`config.mk`:
```
export PLATFORM = asap7
export DESIGN_NAME = anode_scanner
export DESIGN_NICKNAME = d
export VERILOG_FILES = /design/src/rtl/seven_seg_pkg.sv /design/src/rtl/anode_scanner_slot_timer.sv /design/src/rtl/anode_scanner.sv
export SDC_FILE = /design/constraint.sdc
export NUM_CORES = 1
export LEC_CHECK = 0
export ABC_AREA = 1
export CORE_ASPECT_RATIO = 0.7
export CORE_MARGIN = 2
export CORE_UTILIZATION = 45
export CORNER = BC
export DETAILED_ROUTE_END_ITERATION = 7
export DONT_BUFFER_PORTS = 1
export GPL_TIMING_DRIVEN = 0
export PLACE_DENSITY_LB_ADDON = 0.2
export RECOVER_POWER = 100
export SYNTH_ARGS = -nofsm -noshare
export SYNTH_HDL_FRONTEND = slang
export SYNTH_SLANG_ARGS = --single-unit
```
`constraint.sdc`:
```
# times in ps, capacitances in fF
create_clock -name clk -period 230 [get_ports clk]
set_input_delay 46 -clock clk [delete_from_list [all_inputs] [get_ports clk]]
set_output_delay 46 -clock clk [all_outputs]
set_load 5 [all_outputs]
```
`src/rtl/seven_seg_pkg.sv`:
```
// seven_seg_pkg: shared constants and types for the seven-segment display path
// Contents: digit count, all-anodes-off pattern, digit index type, scan FSM states
package seven_seg_pkg;
    localparam int NUM_DIGITS = 8;
    localparam logic [NUM_DIGITS-1:0] ANODE_OFF = 8'hFF;
    typedef logic [2:0] digit_idx_t;
    localparam digit_idx_t LAST_DIGIT = 3'(NUM_DIGITS - 1);
    typedef enum logic {IDLE, SCAN} scan_state_t;
endpackage

```
`src/rtl/anode_scanner_slot_timer.sv`:
```
// slot_timer: counts clk cycles within one digit slot and flags the last one
// Ports: clk, rst (async, active-high), clear (sync restart at 0),
//        cnt (0..DIV-1), slot_end (high while cnt == DIV-1)
module slot_timer #(
    parameter int DIV = 100_000
) (
    input  logic                   clk,
    input  logic                   rst,
    input  logic                   clear,
    output logic [$clog2(DIV)-1:0] cnt,
    output logic                   slot_end
);
    localparam int CW = $clog2(DIV);
    localparam logic [CW-1:0] LAST = CW'(DIV - 1);
    logic [CW-1:0] r_cnt;
    assign cnt      = r_cnt;
    assign slot_end = r_cnt == LAST;
    always_ff @(posedge clk or posedge rst) begin
        if (rst) r_cnt <= '0;
        else     r_cnt <= (clear || slot_end) ? '0 : r_cnt + 1'b1;
    end
endmodule

```
`src/rtl/anode_scanner.sv`:
```
// anode_scanner: time-multiplexed active-low anode scan for an 8-digit display
// Ports: clk, rst (async, active-high), en (scan enable),
//        digit_mask (per-digit enable), value_in (nibble k -> digit k),
//        anode_select (active-low one-hot-low, FF = off),
//        value_out (value latched once per frame), frame_start (first cycle of slot 0)
module anode_scanner
    import seven_seg_pkg::*;
#(
    parameter int DIV          = 100_000,
    parameter int BLANK_CYCLES = 1_000
) (
    input  logic        clk,
    input  logic        rst,
    input  logic        en,
    input  logic [7:0]  digit_mask,
    input  logic [31:0] value_in,
    output logic [7:0]  anode_select,
    output logic [31:0] value_out,
    output logic        frame_start
);
    localparam int CW = $clog2(DIV);
    localparam logic [CW-1:0] BLANK = CW'(BLANK_CYCLES);
    scan_state_t   r_state;
    digit_idx_t    r_idx;
    logic [7:0]    r_mask;
    logic [CW-1:0] w_cnt;
    logic [CW-1:0] w_cnt_nxt;
    digit_idx_t    w_idx_nxt;
    logic [7:0]    w_mask;
    logic          w_slot_end;
    logic          w_idle;
    logic          w_first;
    logic          w_blank;
    logic          w_lit;
    assign w_idle = r_state == IDLE;
    slot_timer #(.DIV(DIV)) u_timer (
        .clk      (clk),
        .rst      (rst),
        .clear    (w_idle || !en),
        .cnt      (w_cnt),
        .slot_end (w_slot_end)
    );
    // Outputs are registered, so decode from the position the next edge moves to.
    assign w_cnt_nxt = (w_idle || w_slot_end) ? '0 : w_cnt + 1'b1;
    assign w_idx_nxt = w_idle ? '0 : (w_slot_end ? r_idx + 3'd1 : r_idx);
    assign w_first   = en && (w_idle || (w_slot_end && r_idx == LAST_DIGIT));
    // The mask latched on a frame's first edge must already gate that edge's anode.
    assign w_mask    = w_first ? digit_mask : r_mask;
    generate
        if (BLANK_CYCLES == 0) begin : g_no_blank
            assign w_blank = 1'b0;
        end else begin : g_blank
            assign w_blank = w_cnt_nxt < BLANK;
        end
    endgenerate
    assign w_lit = en && !w_blank && w_mask[w_idx_nxt];
    always_ff @(posedge clk or posedge rst) begin
        if (rst) begin
            r_state      <= IDLE;
            r_idx        <= '0;
            r_mask       <= '0;
            value_out    <= '0;
            frame_start  <= 1'b0;
            anode_select <= ANODE_OFF;
        end else begin
            r_state      <= en ? SCAN : IDLE;
            r_idx        <= en ? w_idx_nxt : '0;
            r_mask       <= w_mask;
            frame_start  <= w_first;
            anode_select <= w_lit ? ~(8'd1 << w_idx_nxt) : ANODE_OFF;
            if (w_first) value_out <= value_in;
        end
    end
endmodule

```
==> results.tsv, run 1 <==
metric	value	unit
Slew @ Worst Pin	457	ps
failing checks	capacitance limit, slew limit, setup timing	
commonest non-fill, non-tap cell in the layout	INVx1	
outcome	finished with violations	
Yosys cell types	22	
R2R cell count	12	
Layout Utilization	57.8	%
multi-input logic area	24.7	sq um
Synth area leader	DFFASRHQNx1	
Switch Pwr	367	uW
post-synth top area share	47.7	%
RR Startpoint	u_timer.cnt[5]	
FP Rows	33	
TritonCTS clock tree	built	
nets	588	
Int Pwr	634	uW
combinational power share	23.3	%
diode count	0	
crit path DAT	292	ps
crit path max fanout	8	
post-synthesis cell count	400	
Final Skew	3.02	ps
RSZ-0062 raised after global routing	true	
Area Growth Syn to Fin	22.4	%
sequential share of power	43.1	%
WP data required	264	ps
Initial Utilization	47.2	%
clock sinks	70	
routability congestion estimate	0.546	
Clock power frac	33.7	%
routed length per instance	1.86	microns
worst skew pair latency	47	ps
CP Capture Point	anode_select[2]	
Worst Setup End Kind	flip-flop	
FF-to-FF setup slack	-28	ps
commonest cells after routing, fill and taps aside	76 x INVx1, 70 x NOR2x1, 70 x DFFASRHQNx1, 70 x TIEHIx1, 45 x BUFx2	
drt total wl	1140	microns
fillers	626	
DR pass1 iterations	4	
Post-Syn Area per Cell	0.139	sq um
Post-DP HPWL	857	microns
CP peak stage delay	52	ps
sequential share of the synthesized area	47.7	%
Remaining DRCs	0	
Critical Path Most Common Cell	AOI21x1	
DP Area	60.6	sq um
Die Area	230	sq um
Antenna Violating Nets Remaining	0	
FF-to-FF End	anode_select[2]	
Crit. Startpoint	u_timer.cnt[5]	
crit path launch type	flip-flop	
critical path cell sequence	NAND2x1 -> NOR2x1 -> NAND2x2 -> INVx2 -> AOI21x1 -> BUFx6f -> NOR3x1 -> OAI21x1 -> AOI21x1 -> OAI21x1 -> AOI21x1 -> NAND2x1	
HP Class	primary input to flip-flop	
total track usage	6.12	%
CP max stage cell	DFFASRHQNx1	
CORE AREA	118	sq um
Synth Register Bits	70	
Crit Path Category	flip-flop to flip-flop	
Sw Ratio	36.6	%
LEAKAGE	32.0	nW
layout cell share with drive strength beyond 1	24.4	%
Final Hold Viols	0	
Synth area leaders	DFFASRHQNx1 48%, NOR2x1 11%, AO21x1 6.4%	
Design Area, Final	68.2	sq um
vias in the first global route	3531	
Slew HR	-42.7	%
CTS H-tree lvls	3	
Buffers on Ports	0	
vias after detailed routing	3681	
Final WS setup	-28.0	ps
yosys warns	1	
max-slew violation count	71	
die extent in x	17.3	microns
period utilization	112	%
min Tclk post-route	258	ps
pwr dens	14700	nW/um^2
CTS Buf Count	9	
Top Ports	84	
synthesized area	55.7	sq um
root buf cell	BUFx4	
largest net degree at the start of global routing	71	
die height	13.3	microns
Fmax	3.88	GHz
first-pass GRT wire length	1810	microns
global route total overflow	0	
VDD IR max	4.26	mV
Max Cap Violations	1	
DR vias/cell	5.98	
DR iter-0 viols	70	
Finish-stage setup viols	8	
Longest Clk Path Bufs	2	
clock slew at reported path FFs	18	ps
FF/Latch Area	26.5	sq um
==> layer usage <==
layer / part of all wire (%) / track usage, % / wire (microns)
M3: 44 / 11.2 / 507
M5: 5.2 / 2.21 / 59
M4: 11 / 2.77 / 122
M7: 0 / 0 / 0
M2: 40 / 13.9 / 454
M6: 0 / 0 / 0
==> area by class of cell <==
type	instances	share of cell area (%)
tap	66	2.82
clock buffer	11	1.95
inverter	80	5.22
timing repair buffer	65	7.47
clock inverter	5	0.984
sequential	70	38.9
buffer	11	1.84
tie	70	4.49
multi-input combinational	238	36.3
==> timing repair <==
item | CTS | global route
hold buffers | 40 | 0
resized for setup | 7 | 8
hold endpoints to repair | 42 | 0
setup endpoints to repair | 39 | 39
pin swaps | 7 | 2
setup buffers | 24 | 1
==> flip-flops by register name, indices dropped and copies added (netlist names) <==
| signal | flops |
|---|---|
| r_mask | 8 |
| value_out | 32 |
| frame_start | 1 |
| r_state | 1 |
| anode_select | 8 |
| r_idx | 3 |
| u_timer.cnt | 17 |
==> power groups by stage <==
stage	sequential, mW	clock, mW	combinational (mW)
after floorplan	0.437	0	0.194
after global placement	0.440	0	0.210
after detailed placement	0.441	0	0.211
after CTS	0.430	0.344	0.233
after global routing	0.434	0.356	0.245
final	0.431	0.337	0.233
==> metrics by stage <==
stage               TNS (ps)  std cells  setup WS [ps]  hold slack (ps)  total power [mW]
finish                  -219        616          -28.0             8.77              1.00
global placement        -703        535          -36.0             37.0             0.649
CTS                     -199        615          -25.7             7.21              1.01
floorplan               -151        469          -18.9             36.0             0.631
detailed placement      -753        535          -37.8             37.0             0.652
global route            -426        616          -38.9             5.62              1.03
==> cell families after synthesis <==
| kind of cell | after synthesis | synth area share, % |
|---|---|---|
| flops | 70 | 47.7 |
| other cells | 1 | 0.0786 |
| xor+xnor | 11 | 3.17 |
| compound gates | 70 | 12.5 |
| simple gates | 157 | 28.3 |
| buf+inv | 91 | 8.25 |
==> worst min path at each step <==
stage            startpoint        endpoint  slack, ps  depth (start not counted)
3_5_place_dp             en         r_state         37                          0
5_1_grt        value_in[12]   value_out[12]          6                          2
3_3_place_gp             en         r_state         37                          0
6_report                 en  u_timer.cnt[6]          9                          3
4_1_cts                  en  u_timer.cnt[6]          7                          3
2_1_floorplan            en         r_state         36                          0
==> critical path, delay by kind of cell (launching register included) <==
kind / cells / cell delay, ps
flip-flops: 1 / 52
AO/OA/AOI/OAI: 5 / 83
AND/OR/NAND/NOR: 5 / 74
buffers and inverters: 2 / 31
==> synthesized netlist by cell type <==
| cell | number |
|---|---|
| INVx1 | 76 |
| DFFASRHQNx1 | 70 |
| NOR2x1 | 70 |
| AO21x1 | 41 |
| NAND2x1 | 38 |
| OAI21x1 | 16 |
| AOI21x1 | 12 |
| AND2x2 | 11 |
| NOR3x1 | 11 |
| XOR2x2 | 11 |
| AND3x1 | 8 |
| NOR2x2 | 8 |
| BUFx2 | 7 |
| NAND3x1 | 5 |
| INVx2 | 4 |
| BUFx6f | 3 |
| NAND2x2 | 3 |
| AND4x1 | 2 |
| BUFx3 | 1 |
| NAND3x2 | 1 |
| OA21x2 | 1 |
| TIEHIx1 | 1 |
Note: power is estimated with default switching activity, not from simulation.
==> run 2: changes to the inputs <==
--- a/config.mk
+++ b/config.mk
@@ -5,9 +5,7 @@
 export SDC_FILE = /design/constraint.sdc
 export NUM_CORES = 1
 export LEC_CHECK = 0
-export ABC_AREA = 1
-export CORE_ASPECT_RATIO = 0.7
-export CORE_MARGIN = 2
+export CORE_MARGIN = 1.2
 export CORE_UTILIZATION = 45
 export CORNER = BC
 export DETAILED_ROUTE_END_ITERATION = 7
==> results.tsv, run 2 <==
metric	value	unit	change
outcome	finished with violations		unchanged
failing checks	capacitance limit, slew limit, setup timing		unchanged
crit path DAT	304	ps	was 292 ps
sequential share of the synthesized area	51.7	%	was 47.7%
layout cell share with drive strength beyond 1	35.8	%	was 24.4%
yosys warns	1		unchanged
crit path launch type	flip-flop		unchanged
Design Power	935	uW	was 1.00 mW
die height	13.1	microns	was 13.3 microns
pwr dens	14200	nW/um^2	was 14700 nW/um^2
clock slew at reported path FFs	19	ps	was 18 ps
largest net degree at the start of global routing	71		unchanged
RSZ-0062 raised after global routing	true		unchanged
synthesized area	51.4	sq um	was 55.7 sq um
FP Rows	39		was 33
max FFs per register	32		unchanged
total track usage	6.95	%	was 6.12%
vias in the first global route	3353		was 3531
GR peak layer	M2		unchanged
drt total wl	988	microns	was 1140 microns
largest register by flop count	value_out		unchanged
Die Area	171	sq um	was 230 sq um
CTS H-tree lvls	3		unchanged
Post-Syn Area per Cell	0.146	sq um	was 0.139 sq um
routability congestion estimate	0.548		was 0.546
CP peak stage delay	49	ps	was 52 ps
CTS Buf Count	9		unchanged
CP max stage cell	DFFASRHQNx1		unchanged
Fin Setup TNS	-1703	ps	was -219 ps
DR pass1 iterations	4		unchanged
Slew HR	-52.5	%	was -42.7%
nets	535		was 588
clock sinks	70		unchanged
Area Growth Syn to Fin	28.1	%	was 22.4%
Synth area leader	DFFASRHQNx1		unchanged
Post-synth top cells	70 x DFFASRHQNx1, 64 x INVx1, 44 x AND2x2		was 76 x INVx1, 70 x DFFASRHQNx1, 70 x NOR2x1
first-pass GRT wire length	1530	microns	was 1810 microns
M2 WL	336	microns	was 454 microns
max-slew violation count	71		unchanged
Top Ports	84		unchanged
critical path cell sequence	OR5x1 -> OR5x1 -> BUFx6f -> OA31x2 -> OR2x2 -> AO31x2 -> OA31x2 -> BUFx6f -> NAND3x1		was NAND2x1 -> NOR2x1 -> NAND2x2 -> INVx2 -> AOI21x1 -> BUFx6f -> NOR3x1 -> OAI21x1 -> AOI21x1 -> OAI21x1 -> AOI21x1 -> NAND2x1
worst skew pair latency	47	ps	about the same
Synth Register Bits	70		unchanged
M4 Wirelength	111	microns	was 122 microns
multi-input logic area	21.1	sq um	was 24.7 sq um
min Tclk post-route	271	ps	was 258 ps
Final WS setup	-41.1	ps	was -28.0 ps
M3 wire length	485	microns	was 507 microns
commonest cells after routing, fill and taps aside	70 x DFFASRHQNx1, 70 x TIEHIx1, 63 x INVx1		was 76 x INVx1, 70 x NOR2x1, 70 x DFFASRHQNx1, 70 x TIEHIx1, 45 x BUFx2
global route total overflow	0		unchanged
VDD IR max	8.18	mV	was 4.26 mV
crit path max fanout	8		unchanged
ys flop type	DFFASRHQNx1		unchanged
most numerous cell in the Yosys netlist	DFFASRHQNx1		was INVx1
DR vias/cell	6.09		was 5.98
Synth area leaders	DFFASRHQNx1 52%, AND2x2 7.5%, AO21x1 6.3%		was DFFASRHQNx1 48%, NOR2x1 11%, AO21x1 6.4%
vias after detailed routing	3504		was 3681
grt M4 use	2.71	%	was 2.77%
routed length per instance	1.72	microns	was 1.86 microns
Final Skew	3.22	ps	was 3.02 ps
Post-DP HPWL	678	microns	was 857 microns
diode count	0		unchanged
Fmax	3.69	GHz	was 3.88 GHz
Remaining DRCs	0		unchanged
family with the most delay on the worst path	simple AND/OR/NAND/NOR gates		was compound AO/OA/AOI/OAI gates
fillers	588		was 626
Antenna Violating Nets Remaining	0		unchanged
FF/Latch Area	26.5	sq um	unchanged
die extent in x	13.1	microns	was 17.3 microns
Worst Setup End Kind	flip-flop		unchanged
TritonCTS clock tree	built		unchanged
HP Class	primary input to flip-flop		unchanged
asr flop ratio synth	100	%	unchanged
grt M3 use	13.8	%	was 11.2%
DR iter-0 viols	37		was 70
Crit Path Category	flip-flop to flip-flop		unchanged
Final Hold Viols	0		unchanged
Finish-stage setup viols	54		was 8
Longest Clk Path Bufs	2		unchanged
M2 Use GR	14.6	%	was 13.9%
Buffers on Ports	0		unchanged
root buf cell	BUFx4		unchanged
WP data required	263	ps	was 264 ps
Slew @ Worst Pin	488	ps	was 457 ps
Max Cap Violations	1		unchanged
CORE AREA	112	sq um	was 118 sq um
post-synthesis cell count	351		was 400
crit path buf inv count	2		unchanged
Initial Utilization	45.8	%	was 47.2%
post-synth top area share	51.7	%	was 47.7%
Yosys cell types	36		was 22
LEAKAGE	35.6	nW	was 32.0 nW
period utilization	118	%	was 112%
## run 2: cell types whose count changed after synthesis, sizes merged, moves of 5 or more
cell   before  now
AOI21      12    0
OR5         0    5
OAI21      16    6
INV        80   64
OR3         0   12
AND2       11   44
OA22        0    5
NAND2      41   17
XOR2       11    2
OR2         0   10
NOR2       78   13
NOR3       11    4
BUF        11   16
AND3        8   14
## run 2: kinds of logic (layout without fill, tap and decap cells)
| family | after synthesis | count (layout) | synth area share, % |
|---|---|---|---|
| xor gates and xnor gates | 3 | 3 | 0.937 |
| and+or+nand+nor | 136 | 136 | 26.1 |
| DFF | 70 | 70 | 51.7 |
| AOI/OAI and AO/OA | 61 | 61 | 12.8 |
| other | 1 | 70 | 0.0852 |
| buffers and inverters | 80 | 157 | 8.35 |
## run 2: area by class of cell
class	count	share of cell area [%]
multi-input combinational	200	32.1
tap	78	3.46
buffer	13	3.64
tie	70	4.66
sequential	70	40.4
timing repair buffer	63	8.69
inverter	64	4.41
clock inverter	6	0.798
clock buffer	10	1.75
timing repair inverter	1	0.155
## run 2: worst paths after layout
check | startpoint | to | slack, ps | cells after the start
min reg2reg | r_mask[7] | r_mask[7] | 47 | 2
min | digit_mask[0] | r_mask[0] | 6 | 3
min in group asynchronous | rst | value_out[23] | 80 | 1
max | u_timer.cnt[2] | anode_select[6] | -41 | 9
max in group asynchronous | rst | anode_select[7] | -32 | 1
max reg2reg | u_timer.cnt[2] | anode_select[6] | -41 | 9
## run 2: report_power, final
| part | leakage [nW] | switching, mW | internal [mW] | total, mW |
|---|---|---|---|---|
| logic | 26.4 | 0.133 | 0.0936 | 0.226 |
| clock network | 1.30 | 0.180 | 0.139 | 0.319 |
| registers | 7.88 | 0.0110 | 0.378 | 0.389 |
| total | 35.6 | 0.323 | 0.611 | 0.935 |
## run 2: metrics by stage
step | setup WS (ps) | cell area [sq um] | utilization, % | std cells | hold slack (ps)
after global placement | -64.8 | 57.6 | 51.5 | 498 | 36.1
final | -41.1 | 65.8 | 58.7 | 575 | 6.22
after global routing | -46.1 | 65.8 | 58.7 | 575 | 3.08
after detailed placement | -65.8 | 57.6 | 51.5 | 498 | 36.1
after floorplan | -51.5 | 55.4 | - | 420 | 36.0
after CTS | -48.0 | 64.1 | 57.2 | 569 | 4.41
## run 2: tightest hold or removal path: cells and delay by family
| family | cells | cell delay, ps |
|---|---|---|
| buf+inv | 2 | 8 |
| compound gates | 1 | 12 |
## run 2: repair_timing
action	in CTS	in global routing
hold endpoints to repair	36	0
pin swaps	10	8
resized for setup	9	22
setup buffers	19	3
setup endpoints to repair	61	60
cloned	0	5
hold buffers	37	0
## run 2: metal layers
layer / up-vias / share of wire (%)
M7: - / 0
M6: 0 / 0
M5: 0 / 5.5
M4: 56 / 11
M3: 197 / 49
M2: 1914 / 34
M1: 1337 / -
==> run 3: changes to the inputs <==
--- a/config.mk
+++ b/config.mk
@@ -10,9 +10,11 @@
 export CORNER = BC
 export DETAILED_ROUTE_END_ITERATION = 7
 export DONT_BUFFER_PORTS = 1
+export GPL_ROUTABILITY_DRIVEN = 0
 export GPL_TIMING_DRIVEN = 0
 export PLACE_DENSITY_LB_ADDON = 0.2
 export RECOVER_POWER = 100
+export REMOVE_ABC_BUFFERS = 1
 export SYNTH_ARGS = -nofsm -noshare
 export SYNTH_HDL_FRONTEND = slang
 export SYNTH_SLANG_ARGS = --single-unit
==> results.tsv, run 3 (synthesis results as in run 2) <==
metric	value	unit	change
outcome	finished with violations		unchanged
failing checks	setup timing		was capacitance limit, slew limit, setup timing
CP peak stage delay	46	ps	was 49 ps
vias in the first global route	3310		was 3353
diode count	0		unchanged
worst skew pair latency	46	ps	was 47 ps
Remaining DRCs	0		unchanged
period utilization	116	%	was 118%
worst hold path depth	3		unchanged
RR Startpoint	u_timer.cnt[3]		was u_timer.cnt[2]
CORE AREA	112	sq um	unchanged
FP Rows	39		unchanged
Sw Ratio	33.1	%	was 34.6%
CTS Buf Count	9		unchanged
DR vias/cell	6.18		was 6.09
Slew HR	40.9	%	was -52.5%
min Tclk post-route	268	ps	was 271 ps
largest register by flop count	value_out		unchanged
critical path cell sequence	OR5x2 -> OR5x2 -> OA21x2 -> OR4x2 -> OAI22x1 -> OA31x2 -> BUFx6f -> NAND3x1		was OR5x1 -> OR5x1 -> BUFx6f -> OA31x2 -> OR2x2 -> AO31x2 -> OA31x2 -> BUFx6f -> NAND3x1
vias after detailed routing	3516		was 3504
Final Skew	2.82	ps	was 3.22 ps
Post-DP HPWL	638	microns	was 678 microns
nets	529		was 535
commonest cells after routing, fill and taps aside	70 x DFFASRHQNx1, 70 x TIEHIx1, 63 x INVx1		unchanged
R2R cell count	8		was 9
Design Power	929	uW	was 935 uW
family with the most delay on the worst path	simple AND/OR/NAND/NOR gates		unchanged
pwr dens	14500	nW/um^2	was 14200 nW/um^2
crit path max fanout	6		was 8
CTS H-tree lvls	3		unchanged
DP Area	55.5	sq um	was 57.6 sq um
CP max stage cell	DFFASRHQNx1		unchanged
Initial Utilization	45.8	%	unchanged
max FFs per register	32		unchanged
Buffers on Ports	0		unchanged
FF-to-FF End	anode_select[0]		was anode_select[6]
Switch Pwr	307	uW	was 323 uW
first-pass GRT wire length	1610	microns	was 1530 microns
combinational power share	21.9	%	was 24.2%
Slew @ Worst Pin	189	ps	was 488 ps
largest net degree at the start of global routing	42		was 71
Area Growth Syn to Fin	24.6	%	was 28.1%
die extent in x	13.1	microns	unchanged
Max Cap Violations	0		was 1
sequential share of power	41.9	%	was 41.7%
global route total overflow	0		unchanged
DR iter-0 viols	45		was 37
layout cell share with drive strength beyond 1	35.6	%	was 35.8%
Final WS setup	-37.5	ps	was -41.1 ps
LEAKAGE	32.6	nW	was 35.6 nW
crit path launch type	flip-flop		unchanged
Antenna Violating Nets Remaining	0		unchanged
total track usage	7.42	%	was 6.95%
Design Area, Final	64.0	sq um	was 65.8 sq um
FF-to-FF setup slack	-38	ps	was -41 ps
Critical Path Most Common Cell	OR5x2		
drt total wl	1020	microns	was 988 microns
Finish-stage setup viols	43		was 54
Top Ports	84		unchanged
Fmax	3.74	GHz	was 3.69 GHz
crit path buf inv count	1		was 2
routed length per instance	1.80	microns	was 1.72 microns
clock sinks	70		unchanged
TritonCTS clock tree	built		unchanged
startpoint of the worst hold path	digit_mask[0]		unchanged
WP data required	271	ps	was 263 ps
RSZ-0062 raised after global routing	true		unchanged
HP Class	primary input to flip-flop		unchanged
Longest Clk Path Bufs	2		unchanged
clock slew at reported path FFs	17	ps	was 19 ps
crit path DAT	309	ps	was 304 ps
VDD IR max	6.99	mV	was 8.18 mV
DR pass1 iterations	3		was 4
Final Hold Viols	0		unchanged
hold endpoint	r_mask[0]		unchanged
Int Pwr	622	uW	was 611 uW
max-slew violation count	0		was 71
Worst Setup End Kind	flip-flop		unchanged
Crit Path Category	flip-flop to flip-flop		unchanged
root buf cell	BUFx4		unchanged
Die Area	171	sq um	unchanged
die height	13.1	microns	unchanged
Clock power frac	36.2	%	was 34.1%
-- run 3: changes by cell type in the layout (fill, tap and decap cells not counted), moves of 2 or more --
cell | previous run | this run
AND2x4 | 7 | 0
AND2x2 | 37 | 44
INVx5 | 3 | 0
OA31x2 | 3 | 6
BUFx12f | 7 | 1
OR5x2 | 0 | 3
OR5x1 | 5 | 3
BUFx3 | 15 | 20
BUFx6f | 14 | 6
-- run 3: tightest hold or removal path: cells and delay by family --
| kind | cells | cell delay, ps |
|---|---|---|
| AOI/OAI and AO/OA | 1 | 13 |
| buffers and inverters | 2 | 8 |
-- run 3: cell type report --
cell class,instances,area (sq um)
clock buffers,12,1.46
clock inverters,4,0.335
fillers,587,48.0
inverters,64,2.97
multi-input cells,204,21.5
flip-flops and latches,70,26.5
well taps,78,2.27
tie cells,70,3.06
repair buffers,67,5.85
-- run 3: what timing repair did --
action,CTS,global route
setup buffers,26,4
setup endpoints to repair,67,52
gates cloned,3,1
hold endpoints to repair,39,1
pin swaps,30,7
hold buffers,36,1
gates resized for setup,18,5
-- run 3: worst max-delay path by stage --
stage / from / to / cells past startpoint
after global placement: u_timer.cnt[0] / value_out[12] / 5
after floorplan: u_timer.cnt[0] / value_out[0] / 5
after global routing: u_timer.cnt[3] / anode_select[2] / 8
final: u_timer.cnt[3] / anode_select[0] / 8
after detailed placement: u_timer.cnt[0] / value_out[4] / 5
after CTS: u_timer.cnt[3] / anode_select[0] / 8
-- run 3: per-stage QoR --
stage | cells | TNS [ps] | util [%] | hold slack, ps | setup slack, ps
5_1_grt | 569 | -984 | 57.1 | 4.71 | -44.3
4_1_cts | 564 | -813 | 56.6 | 0.351 | -38.4
6_report | 569 | -750 | 57.1 | 7.34 | -37.5
3_3_place_gp | 482 | -7532 | 49.2 | 36.8 | -160
2_1_floorplan | 404 | -4867 | - | 36.0 | -111
3_5_place_dp | 483 | -7250 | 49.5 | 36.8 | -164
-- run 3: power by group through the flow --
| stage | Combinational, mW | Sequential, mW | Clock, mW |
|---|---|---|---|
| 4_1_cts | 0.204 | 0.389 | 0.343 |
| 2_1_floorplan | 0.166 | 0.398 | 0 |
| 5_1_grt | 0.213 | 0.390 | 0.357 |
| 3_3_place_gp | 0.178 | 0.400 | 0 |
| 3_5_place_dp | 0.181 | 0.399 | 0 |
| 6_report | 0.203 | 0.389 | 0.337 |
-- run 3: layer usage --
metal  wire, microns  GRT usage, %
M2               382          16.9
M3               479          14.1
M4               103          2.55
M5                58          3.11
M6                 0             0
M7                 0             0
